==> config.mk <==
export PLATFORM = asap7
export DESIGN_NAME = vga_pll_sequencer
export DESIGN_NICKNAME = d
export VERILOG_FILES = /design/src/rtl/vga_pll_seq_pkg.sv /design/src/rtl/vga_pll_seq_lock_filter.sv /design/src/rtl/vga_pll_sequencer.sv
export SDC_FILE = /design/constraint.sdc
export NUM_CORES = 1
export LEC_CHECK = 0
export ABC_AREA = 1
export BUFFER_PORTS_ARGS = -buffer_cell BUFx2_ASAP7_75t_R
export CORE_ASPECT_RATIO = 1.75
export CORE_MARGIN = 3
export CORE_UTILIZATION = 40
export CORNER = TC
export CTS_BUF_LIST = BUFx4_ASAP7_75t_R BUFx8_ASAP7_75t_R
export DETAILED_ROUTE_END_ITERATION = 8
export PLACE_DENSITY = 0.66
export SYNTH_ARGS = -nofsm -noshare
export SYNTH_HDL_FRONTEND = slang
export SYNTH_SLANG_ARGS = --single-unit
==> constraint.sdc <==
# times in ps, capacitances in fF
create_clock -name clkin -period 590 [get_ports clkin]
set_input_delay 177 -clock clkin [delete_from_list [all_inputs] [get_ports clkin]]
set_output_delay 177 -clock clkin [all_outputs]
set_load 2 [all_outputs]
==> src/rtl/vga_pll_seq_pkg.sv <==
`default_nettype none
// ============================================================================
//  Module   : vga_pll_seq_pkg
//  Purpose  : Shared state encoding, default timing constants and a
//             counter-width helper for the VGA PLL power-up sequencer.
//  Revision : 1.0  initial release
// ============================================================================
package vga_pll_seq_pkg;

   // Sequencer state encoding (3 bits)
   localparam logic [2:0] HOLD   = 3'd0;
   localparam logic [2:0] WAIT   = 3'd1;
   localparam logic [2:0] STABLE = 3'd2;
   localparam logic [2:0] RUN    = 3'd3;
   localparam logic [2:0] FAULT  = 3'd4;

   typedef enum logic [2:0] {
      ST_HOLD   = HOLD,
      ST_WAIT   = WAIT,
      ST_STABLE = STABLE,
      ST_RUN    = RUN,
      ST_FAULT  = FAULT
   } state_e;

   // Default timing for a 48 MHz board clock
   localparam int c_def_rst_cycles    = 16;
   localparam int c_def_lock_timeout  = 4800;
   localparam int c_def_stable_cycles = 1024;
   localparam int c_def_max_retries   = 3;

   // Width of a counter that must hold 0 .. n-1 (never below 1 bit)
   function automatic int cnt_width(input int n);
      return (n > 1) ? $clog2(n) : 1;
   endfunction

endpackage : vga_pll_seq_pkg
`default_nettype wire

==> src/rtl/vga_pll_seq_lock_filter.sv <==
`default_nettype none
// ============================================================================
//  Module   : pll_lock_filter
//  Purpose  : Two-flop synchronizer for the asynchronous PLL lock output and
//             a consecutive-high counter. stableDone is high in the cycle in
//             which the STABLE_CYCLES-th consecutive synced-high sample is seen.
//  Revision : 1.0  initial release
// ============================================================================
module pll_lock_filter
   import vga_pll_seq_pkg::*;
#(
   parameter int STABLE_CYCLES = c_def_stable_cycles
) (
   input  logic clkin,
   input  logic reset_n,
   input  logic clr,
   input  logic pllLocked,
   output logic lockS,
   output logic stableDone
);

   localparam int             CW     = cnt_width(STABLE_CYCLES);
   localparam logic [CW-1:0]  c_last = CW'(STABLE_CYCLES - 1);

   logic [1:0]    r_sync;
   logic [CW-1:0] r_cnt;

   // Bring pllLocked into the clkin domain
   always_ff @(posedge clkin) begin
      if (!reset_n) r_sync <= 2'b00;
      else          r_sync <= {r_sync[0], pllLocked};
   end

   assign lockS = r_sync[1];

   // Count prior consecutive synced-high cycles, holding at the terminal value
   always_ff @(posedge clkin) begin
      if (!reset_n || clr || !lockS) r_cnt <= '0;
      else if (r_cnt != c_last)      r_cnt <= r_cnt + 1'b1;
   end

   assign stableDone = lockS && (r_cnt == c_last);

endmodule : pll_lock_filter
`default_nettype wire

==> src/rtl/vga_pll_sequencer.sv <==
`default_nettype none
// ============================================================================
//  Module   : vga_pll_sequencer
//  Purpose  : Power-up / relock sequencer for the VGA pixel-clock PLL.
//             Drives PLL reset, qualifies lock, gates vgaReady, detects lock
//             timeout and loss of lock, retries and reports a sticky fault.
//  Config   : VGA_PLL_SEQ_AUTORETRY_EN - when defined, failures retry up to
//             MAX_RETRIES times; otherwise every failure goes to FAULT.
//  Revision : 1.0  initial release
// ============================================================================
module vga_pll_sequencer
   import vga_pll_seq_pkg::*;
#(
   parameter int RST_CYCLES    = c_def_rst_cycles,
   parameter int LOCK_TIMEOUT  = c_def_lock_timeout,
   parameter int STABLE_CYCLES = c_def_stable_cycles,
   parameter int MAX_RETRIES   = c_def_max_retries
) (
   input  logic                               clkin,
   input  logic                               reset_n,
   input  logic                               pllLocked,
   input  logic                               restart,
   output logic                               pllReset,
   output logic                               vgaReady,
   output logic                               fault,
   output logic [$clog2(MAX_RETRIES+1)-1:0]   retryCnt
);

   localparam int             RW          = $clog2(MAX_RETRIES + 1);
   localparam int             HW          = cnt_width(RST_CYCLES);
   localparam int             TW          = cnt_width(LOCK_TIMEOUT);
   localparam logic [HW-1:0]  c_hold_last = HW'(RST_CYCLES - 1);
   localparam logic [TW-1:0]  c_tout_last = TW'(LOCK_TIMEOUT - 1);
`ifdef VGA_PLL_SEQ_AUTORETRY_EN
   localparam logic [RW-1:0]  c_retry_max = RW'(MAX_RETRIES);
`endif

   state_e        r_state;
   state_e        w_state_nxt;
   logic [HW-1:0] r_hcnt;
   logic [TW-1:0] r_tcnt;
   logic [RW-1:0] r_retry;
   logic [RW-1:0] w_retry_nxt;
   logic          r_pll_reset;
   logic          r_vga_ready;
   logic          r_fault;
   logic          w_lock_s;
   logic          w_stable_done;
   logic          w_filter_clr;
   logic          w_hold_done;
   logic          w_timeout;
   logic          w_fail;
   logic          w_locking;

   // While the PLL is held in reset its lock output means nothing
   assign w_filter_clr = (r_state == ST_HOLD) || (r_state == ST_FAULT);
   assign w_locking    = (r_state == ST_WAIT) || (r_state == ST_STABLE);
   assign w_hold_done  = (r_hcnt == c_hold_last);
   assign w_timeout    = w_locking && (r_tcnt == c_tout_last);

   pll_lock_filter #(
      .STABLE_CYCLES (STABLE_CYCLES)
   ) u_lock_filter (
      .clkin      (clkin),
      .reset_n    (reset_n),
      .clr        (w_filter_clr),
      .pllLocked  (pllLocked),
      .lockS      (w_lock_s),
      .stableDone (w_stable_done)
   );

   // Next state and retry count; restart overrides any same-cycle failure
   always_comb begin
      w_state_nxt = r_state;
      w_retry_nxt = r_retry;
      w_fail      = 1'b0;
      case (r_state)
         ST_HOLD: begin
            if (w_hold_done) w_state_nxt = ST_WAIT;
         end
         ST_WAIT: begin
            if (w_timeout)          w_fail      = 1'b1;
            else if (w_stable_done) w_state_nxt = ST_RUN;
            else if (w_lock_s)      w_state_nxt = ST_STABLE;
         end
         ST_STABLE: begin
            if (w_timeout)          w_fail      = 1'b1;
            else if (!w_lock_s)     w_state_nxt = ST_WAIT;
            else if (w_stable_done) w_state_nxt = ST_RUN;
         end
         ST_RUN: begin
            if (!w_lock_s) w_fail = 1'b1;
         end
         ST_FAULT: begin
            w_state_nxt = ST_FAULT;
         end
         default: begin
            w_state_nxt = ST_HOLD;
         end
      endcase
      if (w_fail) begin
`ifdef VGA_PLL_SEQ_AUTORETRY_EN
         if (r_retry != c_retry_max) begin
            w_retry_nxt = r_retry + 1'b1;
            w_state_nxt = ST_HOLD;
         end else begin
            w_state_nxt = ST_FAULT;
         end
`else
         w_state_nxt = ST_FAULT;
`endif
      end
      if (restart) begin
         w_state_nxt = ST_HOLD;
         w_retry_nxt = '0;
      end
   end

   // State register and registered outputs; ready drops on the edge leaving RUN
   always_ff @(posedge clkin) begin
      if (!reset_n) begin
         r_state     <= ST_HOLD;
         r_retry     <= '0;
         r_pll_reset <= 1'b1;
         r_vga_ready <= 1'b0;
         r_fault     <= 1'b0;
      end else begin
         r_state     <= w_state_nxt;
         r_retry     <= w_retry_nxt;
         r_pll_reset <= (w_state_nxt == ST_HOLD) || (w_state_nxt == ST_FAULT);
         r_vga_ready <= (r_state == ST_RUN) && (w_state_nxt == ST_RUN);
         r_fault     <= (w_state_nxt == ST_FAULT);
      end
   end

   // Hold counter: times the PLL reset pulse of each attempt
   always_ff @(posedge clkin) begin
      if (!reset_n || restart || (r_state != ST_HOLD) || w_hold_done) r_hcnt <= '0;
      else                                                             r_hcnt <= r_hcnt + 1'b1;
   end

   // Timeout counter: runs through WAIT and STABLE, survives STABLE->WAIT
   always_ff @(posedge clkin) begin
      if (!reset_n || restart || !w_locking || w_timeout) r_tcnt <= '0;
      else                                                r_tcnt <= r_tcnt + 1'b1;
   end

   assign pllReset = r_pll_reset;
   assign vgaReady = r_vga_ready;
   assign fault    = r_fault;
   assign retryCnt = r_retry;

endmodule : vga_pll_sequencer
`default_nettype wire

==> impl_metrics.py, run 1 <==
metrics = {
    "outcome": {
        "status": "finished, final reports clean",
    },
    "floorplan": {
        "dieArea_sq_um": 204.5,
        "start_util_pct": 41.50,
        "io_pins": 9,
        "die_w_um": 12.17,
        "rows": 39,
        "die_h_um": 16.80,
        "core_area_sq_um": 64.25,
    },
    "yosys": {
        "syn_area_sq_um": 26.67,
        "ys_types": 30,
        "seq_area_frac_synth_pct": 37.18,
        "netlist_instances": 199,
        "netlist.area_leader.share_pct": 37.18,
        "yosys.area.top_type": "DFFHQNx1",
        "synth.avg_cell_area_sq_um": 0.1340,
        "synth-seq-cells": 34,
        "ys_top_cells_by_area": "DFFHQNx1, NAND2x1, NOR2x1",
        "synth_warnings": 1,
    },
    "cts": {
        "clkTransAtPathRegs_ps": 21,
        "clock-sinks": 34,
        "clk_latency_ps": 54,
        "h-tree-depth": 2,
        "cts_buffers": 5,
        "cts_tree": "built",
        "cts_setup_buffers": 0,
        "cts_hold_buf": 0,
        "clock-root-buffer": "BUFx4",
        "cts_buffer_depth": 2,
        "cts_resized": 0,
    },
    "job": {
        "drv_cap": 0,
    },
    "setup_path": {
        "endpoint_kind": "primary output",
        "crit_required_ps": 413,
        "cp-start-kind": "flop",
        "crit_arrival_ps": 186,
        "critPathMaxFanout": 6,
        "path_class": "reg2out",
    },
    "final_layout": {
        "multi_input_area_sq_um": 14.70,
        "layout_common_cells": "DFFHQNx1, NAND2x1, INVx1",
        "drive_gt1_share_pct": 36.06,
        "nets": 211,
        "n_antenna_cell": 0,
        "register_area_sq_um": 9.914,
        "area_growth_pct": 11.04,
        "nFillCells": 348,
        "final_common_cell": "DFFHQNx1",
    },
    "routing": {
        "dr_wl_m4_um": 11,
        "top_layer_used": "M5",
        "via_count": 1377,
        "drc": 0,
        "vias_per_cell": 4.815,
        "wl_m2_um": 118,
        "wirelength_um": 339,
        "m3_length_um": 190,
        "drtIter0Drc": 47,
        "drtAntennaViolNets": 0,
        "post_drt_wl_per_cell_um": 1.185,
        "dr.pass1.iters": 3,
    },
    "power": {
        "seqPwrFrac_pct": 58.2,
        "power_density_mw_per_mm2": 3971,
        "p_int_mw": 0.09374,
        "clkPwrFrac_pct": 39.5,
        "p_leak_nw": 25.72,
        "ir_drop_mv": 1.035,
        "p_sw_mw": 0.02382,
        "combPwrFrac_pct": 2.2,
        "swShare_pct": 20.26,
    },
    "global_route": {
        "grt_pass1_wl_um": 588,
        "first_global_vias": 1400,
        "grt_max_degree": 14,
        "grt_use_total_pct": 2.210,
        "gr-total-overflow": 0,
    },
    "timing": {
        "finalCriticalPeriod_ps": 362.7,
        "setup_viol_count_final": 0,
        "min_period_over_period_pct": 61.47,
        "drv_slew": 0,
        "maxSlewHeadroom_pct": 74.15,
        "tns_ps": 0,
        "finalHoldViolCount": 0,
        "worst_pin_slew_ps": 82.72,
        "rsz0062_at_grt": "false",
        "fmax_mhz": 2757,
        "holdWs_ps": 49.26,
        "finClkSkew_ps": 2.775,
    },
    "placed_design": {
        "dp_hpwl_um": 280.6,
        "gp_congestion": 0.4901,
        "portBuffers": 6,
    },
    "min_path": {
        "hp-class": "reg2reg",
    },
}
-- per-stage QoR --
stage               area [sq um]  cells  total power, mW  util [%]  setup WS, ps
floorplan                  26.71    200          0.07356         -         272.5
global placement           28.77    278          0.07392     44.77         244.0
detailed placement         28.77    278          0.07393     44.77         241.3
CTS                        29.61    286           0.1187     46.09         223.2
global route               29.61    286           0.1208     46.09         220.1
finish                     29.61    286           0.1176     46.09         227.3
-- logic make-up (layout without fill, tap and decap cells) --
family          count (synthesis)  count (layout)  synth area share, %
compound gates                 25              25                10.17
xor+xnor                        9               9                5.413
buf+inv                        35              43                7.545
flops                          34              34                37.18
other cells                     1               2               0.1640
simple gates                   95              95                39.53
-- worst max-delay path: stages (launching register included) --
cell and delay, ps:
DFFHQNx1 79, INVx1 23, BUFx2 29
-- flip-flops by register name (all words and copies together), names as in the netlist --
register	count
r_hcnt	4
vgaReady	1
r_tcnt	13
u_lock_filter.r_cnt	10
r_state	3
pllReset	1
u_lock_filter.r_sync	2
-- power by group through the flow --
stage | Sequential, mW | Clock [mW] | Combinational (mW)
6_report | 0.0685 | 0.0465 | 0.00264
5_1_grt | 0.0684 | 0.0496 | 0.00280
4_1_cts | 0.0685 | 0.0475 | 0.00265
3_5_place_dp | 0.0713 | 0 | 0.00264
3_3_place_gp | 0.0713 | 0 | 0.00263
2_1_floorplan | 0.0712 | 0 | 0.00232
-- final timing paths --
check	slack [ps]	endpoint	from	cells past startpoint
worst min-delay path	49	u_lock_filter.r_sync[1]	u_lock_filter.r_sync[0]	1
worst max register to register	338	r_state[0]	r_tcnt[7]	7
worst max-delay path	227	fault	r_state[2]	2
worst min register to register	49	u_lock_filter.r_sync[1]	u_lock_filter.r_sync[0]	1
-- area by class of cell --
class | count | share of cell area (%)
sequential | 34 | 33.48
clock inverter | 1 | 0.1969
multi-input combinational | 129 | 49.63
clock buffer | 7 | 2.659
tie | 2 | 0.2954
inverter | 29 | 4.579
tap | 78 | 7.681
timing repair buffer | 6 | 1.477
-- Yosys cell counts (all sizes together) --
cell type / number
AND2: 12
TIELO: 1
AO21: 1
NOR3: 1
OR4: 2
BUF: 6
AND3: 13
NAND2: 33
OR3: 3
DFFHQN: 34
OA21: 12
OR2: 2
INV: 29
XOR2: 7
OAI21: 7
OA211: 1
AOI21: 4
NAND3: 6
NOR2: 23
XNOR2: 2
-- layer usage --
layer	vias to the layer above	global-route usage (%)
M7	-	0
M5	0	1.107
M3	18	5.026
M2	716	3.676
M4	16	0.8724
M6	0	0
M1	627	-
Note: power is estimated with default switching activity, not from simulation.
==> run 2: changes to the inputs <==
==> constraint.sdc (replaced) <==
# times in ps, capacitances in fF
create_clock -name clkin -period 351 [get_ports clkin]
set_input_delay 105.3 -clock clkin [delete_from_list [all_inputs] [get_ports clkin]]
set_output_delay 105.3 -clock clkin [all_outputs]
set_load 2 [all_outputs]
==> run 2 against run 1 <==
Net effect:
- die area is the same
- routed wire length shrank 0.88%
- largest cell class unchanged
- register-to-register slack lost 240 ps
- via count shrank 0.73%
- combinational power grew 67%
- clock power grew 48%
- sequential power grew 68%
- setup slack lost 170 ps
==> impl_metrics.py, run 2 (same netlist as run 1, synthesis figures left out) <==
metrics = {
    "final_layout": {
        "final_util_pct": 45.84,
        "register_area_sq_um": 9.914,
        "nets": 211,
        "stdcell_count": 284,
        "largest_registers": "r_tcnt: 13 flops, u_lock_filter.r_cnt: 10 flops, r_hcnt: 4 flops",
        "multi_input_area_sq_um": 14.70,
        "n_antenna_cell": 0,
        "nFillCells": 343,
        "area_growth_pct": 10.44,
        "largest_register_ffs": 13,
        "layout_common_cells": "DFFHQNx1, NAND2x1, INVx1",
        "final_common_cell": "DFFHQNx1",
        "design_area_sq_um": 29.45,
        "drive_gt1_share_pct": 35.44,
        "largest-register": "r_tcnt",
    },
    "timing": {
        "finalHoldViolCount": 0,
        "setup_viol_count_final": 0,
        "tns_ps": 0,
        "min_period_over_period_pct": 82.57,
        "drv_slew": 0,
        "fmax_mhz": 3450,
        "rsz0062_at_grt": "false",
        "finClkSkew_ps": 2.747,
        "maxSlewHeadroom_pct": 74.30,
        "finalCriticalPeriod_ps": 289.8,
        "worst_pin_slew_ps": 82.24,
    },
    "floorplan": {
        "core_area_sq_um": 64.25,
        "io_pins": 9,
        "dieArea_sq_um": 204.5,
        "rows": 39,
        "die_w_um": 12.17,
        "start_util_pct": 41.50,
        "die_h_um": 16.80,
    },
    "cts": {
        "cts_tree": "built",
        "clock-root-buffer": "BUFx4",
        "h-tree-depth": 2,
        "clock-sinks": 34,
        "cts_resized": 0,
        "clkTransAtPathRegs_ps": 19,
        "cts_buffer_depth": 2,
        "cts_buffers": 5,
        "clk_latency_ps": 54,
        "cts_setup_buffers": 0,
        "cts_hold_buf": 0,
    },
    "global_route": {
        "gr-total-overflow": 0,
        "grt_use_total_pct": 2.187,
        "grt_pass1_wl_um": 581,
        "grt_max_degree": 14,
        "first_global_vias": 1444,
    },
    "routing": {
        "post_drt_wl_per_cell_um": 1.183,
        "wirelength_um": 336,
        "dr.pass1.iters": 2,
        "drtIter0Drc": 33,
        "drtAntennaViolNets": 0,
        "drc": 0,
        "via_count": 1367,
        "vias_per_cell": 4.813,
    },
    "setup_path": {
        "endpoint_kind": "primary output",
        "crit_required_ps": 246,
        "slowest_delay_ps": 79,
        "cp-start-kind": "flop",
        "path_buf_inv": 2,
        "critPathMaxFanout": 6,
        "crit_arrival_ps": 185,
        "path_class": "reg2out",
        "worstPathCellList": "INVx1 -> BUFx2",
        "slowest_stage": "DFFHQNx1",
        "critical_path.top_delay_family": "flip-flops",
    },
    "outcome": {
        "status": "finished, final reports clean",
    },
    "job": {
        "drv_cap": 0,
    },
    "min_path": {
        "hp-class": "reg2reg",
    },
    "placed_design": {
        "post_dp_cell_area_sq_um": 28.77,
        "portBuffers": 6,
        "placed_cells": 278,
        "gp_congestion": 0.4909,
        "dp_hpwl_um": 283.4,
    },
    "power": {
        "power_density_mw_per_mm2": 6410,
        "p_leak_nw": 25.55,
        "fin_total_pwr_mw": 0.1888,
        "ir_drop_mv": 1.716,
    },
}
[run 2: changes by cell type in the layout (fill, tap and decap cells not counted), sizes merged]
cell / before / now
INV: 30 / 29
BUF: 13 / 12
[run 2: final cells by class]
| cell class | instances | share of cell area [%] |
|---|---|---|
| multi-input cells | 129 | 49.90 |
| clock buffers | 6 | 2.327 |
| tie cells | 2 | 0.2970 |
| repair buffers | 6 | 1.485 |
| well taps | 78 | 7.723 |
| flip-flops and latches | 34 | 33.66 |
| inverters | 29 | 4.604 |
[run 2: routing by layer]
metal  wire [um]  part of all wire (%)  global-route usage [%]  up-vias
M1             -                     -                       -      624
M2           110                    33                   3.375      704
M3           194                    58                   5.172       22
M4            12                   3.6                  0.8724       17
M5            18                   5.4                   1.127        0
M6             0                     0                       0        0
M7             0                     0                       0        -
[run 2: report_power, final]
part,internal (mW),switching (mW)
combinational,0.00202,0.00237
clock,0.0353,0.0338
sequential,0.115,0.000462
total,0.152,0.0366
[run 2: worst paths after layout]
kind / start / endpoint / slack, ps / depth (start not counted)
hold reg to reg: u_lock_filter.r_sync[0] / u_lock_filter.r_sync[1] / 47 / 1
setup / recovery: r_state[2] / fault / 61 / 2
setup reg to reg: r_tcnt[7] / r_state[0] / 100 / 7
hold / removal: u_lock_filter.r_sync[0] / u_lock_filter.r_sync[1] / 47 / 1
[run 2: through the flow]
| stage | hold slack, ps | worst slack (ps) |
|---|---|---|
| CTS | 47.62 | 57.23 |
| finish | 47.16 | 61.16 |
| floorplan | 48.13 | 105.2 |
| detailed placement | 49.46 | 74.56 |
| global route | 49.34 | 50.98 |
| global placement | 50.53 | 76.75 |
==> run 3: changes to the inputs <==
==> constraint.sdc (replaced) <==
# times in ps, capacitances in fF
create_clock -name clkin -period 290 [get_ports clkin]
set_input_delay 87 -clock clkin [delete_from_list [all_inputs] [get_ports clkin]]
set_output_delay 87 -clock clkin [all_outputs]
set_load 2 [all_outputs]
==> run 3 against run 2 <==
Net effect:
- register-to-register slack worse by 61 ps
- global-route usage is 0.086 points higher
- non-clock buffer count is 1 higher
- hold slack worse by 0.71 ps
- critical path type unchanged
- critical endpoint unchanged
==> impl_metrics.py, run 3 (same netlist as run 1, synthesis figures left out) <==
metrics = {
    "cts": {
        "clkTransAtPathRegs_ps": 22,
        "cts_tree": "built",
        "cts_resized": 0,
        "h-tree-depth": 2,
        "cts_setup_buffers": 0,
        "clock-sinks": 34,
        "clk_latency_ps": 55,
        "clock-root-buffer": "BUFx4",
        "cts_hold_buf": 0,
        "cts_buffer_depth": 2,
        "cts_buffers": 5,
    },
    "power": {
        "p_leak_nw": 25.62,
        "ir_drop_mv": 2.385,
        "fin_total_pwr_mw": 0.2227,
        "power_density_mw_per_mm2": 7554,
    },
    "routing": {
        "dr_wl_m4_um": 12,
        "post_drt_wl_per_cell_um": 1.227,
        "wl_m2_um": 116,
        "m3_length_um": 203,
        "via_count": 1413,
        "drtIter0Drc": 10,
        "wirelength_um": 351,
        "drtAntennaViolNets": 0,
        "dr.pass1.iters": 2,
        "vias_per_cell": 4.941,
        "drc": 0,
    },
    "timing": {
        "worst_pin_slew_ps": 82.32,
        "maxSlewHeadroom_pct": 74.27,
        "min_period_over_period_pct": 93.91,
        "finClkSkew_ps": 3.403,
        "setup_viol_count_final": 0,
        "finalHoldViolCount": 0,
        "fin_ws_ps": 17.67,
        "tns_ps": 0,
        "drv_slew": 0,
        "rsz0062_at_grt": "false",
        "fmax_mhz": 3672,
        "finalCriticalPeriod_ps": 272.3,
    },
    "floorplan": {
        "die_w_um": 12.17,
        "core_area_sq_um": 64.25,
        "start_util_pct": 41.50,
        "die_h_um": 16.80,
        "rows": 39,
        "io_pins": 9,
        "dieArea_sq_um": 204.5,
    },
    "placed_design": {
        "post_dp_cell_area_sq_um": 28.85,
        "portBuffers": 6,
        "gp_congestion": 0.4932,
        "place_ws_ps": 30.75,
        "dp_hpwl_um": 291.2,
        "placed_cells": 279,
    },
    "global_route": {
        "grt_max_degree": 14,
        "grt_use_total_pct": 2.273,
        "first_global_vias": 1437,
        "gr-total-overflow": 0,
        "grt_pass1_wl_um": 608,
    },
    "min_path": {
        "min-delay-start": "u_lock_filter.r_sync[0]",
        "hp-class": "reg2reg",
    },
    "outcome": {
        "status": "finished, final reports clean",
    },
    "final_layout": {
        "largest_registers": "r_tcnt: 13 flops, u_lock_filter.r_cnt: 10 flops, r_hcnt: 4 flops",
        "nets": 212,
        "design_area_sq_um": 29.48,
        "area_growth_pct": 10.55,
        "largest_register_ffs": 13,
        "stdcell_count": 286,
        "largest-register": "r_tcnt",
        "n_antenna_cell": 0,
        "drive_gt1_share_pct": 36.06,
        "layout_common_cells": "DFFHQNx1, NAND2x1, INVx1",
        "final_common_cell": "DFFHQNx1",
    },
    "setup_path": {
        "critPathMaxFanout": 6,
        "endpoint_kind": "primary output",
        "timing.rr.start": "r_tcnt[7]",
        "cp-start-kind": "flop",
        "crit_arrival_ps": 185,
        "crit_required_ps": 203,
        "path_class": "reg2out",
        "crit_path_start": "r_state[2]",
    },
    "job": {
        "drv_cap": 0,
    },
}
-- run 3: cell count changes in the layout (fill, tap and decap cells not counted), sizes merged --
cell / delta
INV: +2
-- run 3: metrics by stage --
stage	hold slack [ps]	util [%]
after floorplan	48.13	-
after global placement	48.83	44.91
after detailed placement	50.12	44.91
after CTS	47.40	45.88
after global routing	47.68	45.88
final	46.45	45.88
-- run 3: cell type report --
type / count / area (sq um)
Sequential cell: 34 / 9.914
Timing Repair Buffer: 7 / 0.5249
Multi-Input combinational cell: 129 / 14.70
Clock inverter: 2 / 0.1166
Fill cell: 356 / 34.77
Tap cell: 78 / 2.274
Tie cell: 2 / 0.08748
Inverter: 29 / 1.356
Clock buffer: 5 / 0.5103
-- run 3: path summary, 6_finish.rpt --
path                             endpoint  cells after the start  slack, ps
hold / removal    u_lock_filter.r_sync[1]                      1         46
setup reg to reg               r_state[0]                      7         39
setup / recovery                    fault                      2         18
hold reg to reg   u_lock_filter.r_sync[1]                      1         46
-- run 3: worst max-delay path, stage by stage, from the launching register on --
cell and delay, ps:
DFFHQNx1 79, INVx1 23, BUFx2 29
-- run 3: report_power, final --
| group | total [mW] | internal (mW) | switching [mW] |
|---|---|---|---|
| logic | 0.00537 | 0.00244 | 0.00291 |
| clock network | 0.0780 | 0.0330 | 0.0450 |
| registers | 0.139 | 0.139 | 0.000559 |
| total | 0.223 | 0.174 | 0.0485 |
-- run 3: layer usage --
metal / track usage (%) / part of all wire (%)
M7: 0 / 0
M6: 0 / 0
M5: 1.107 / 5.1
M4: 0.8724 / 3.4
M3: 5.288 / 58
M2: 3.692 / 33
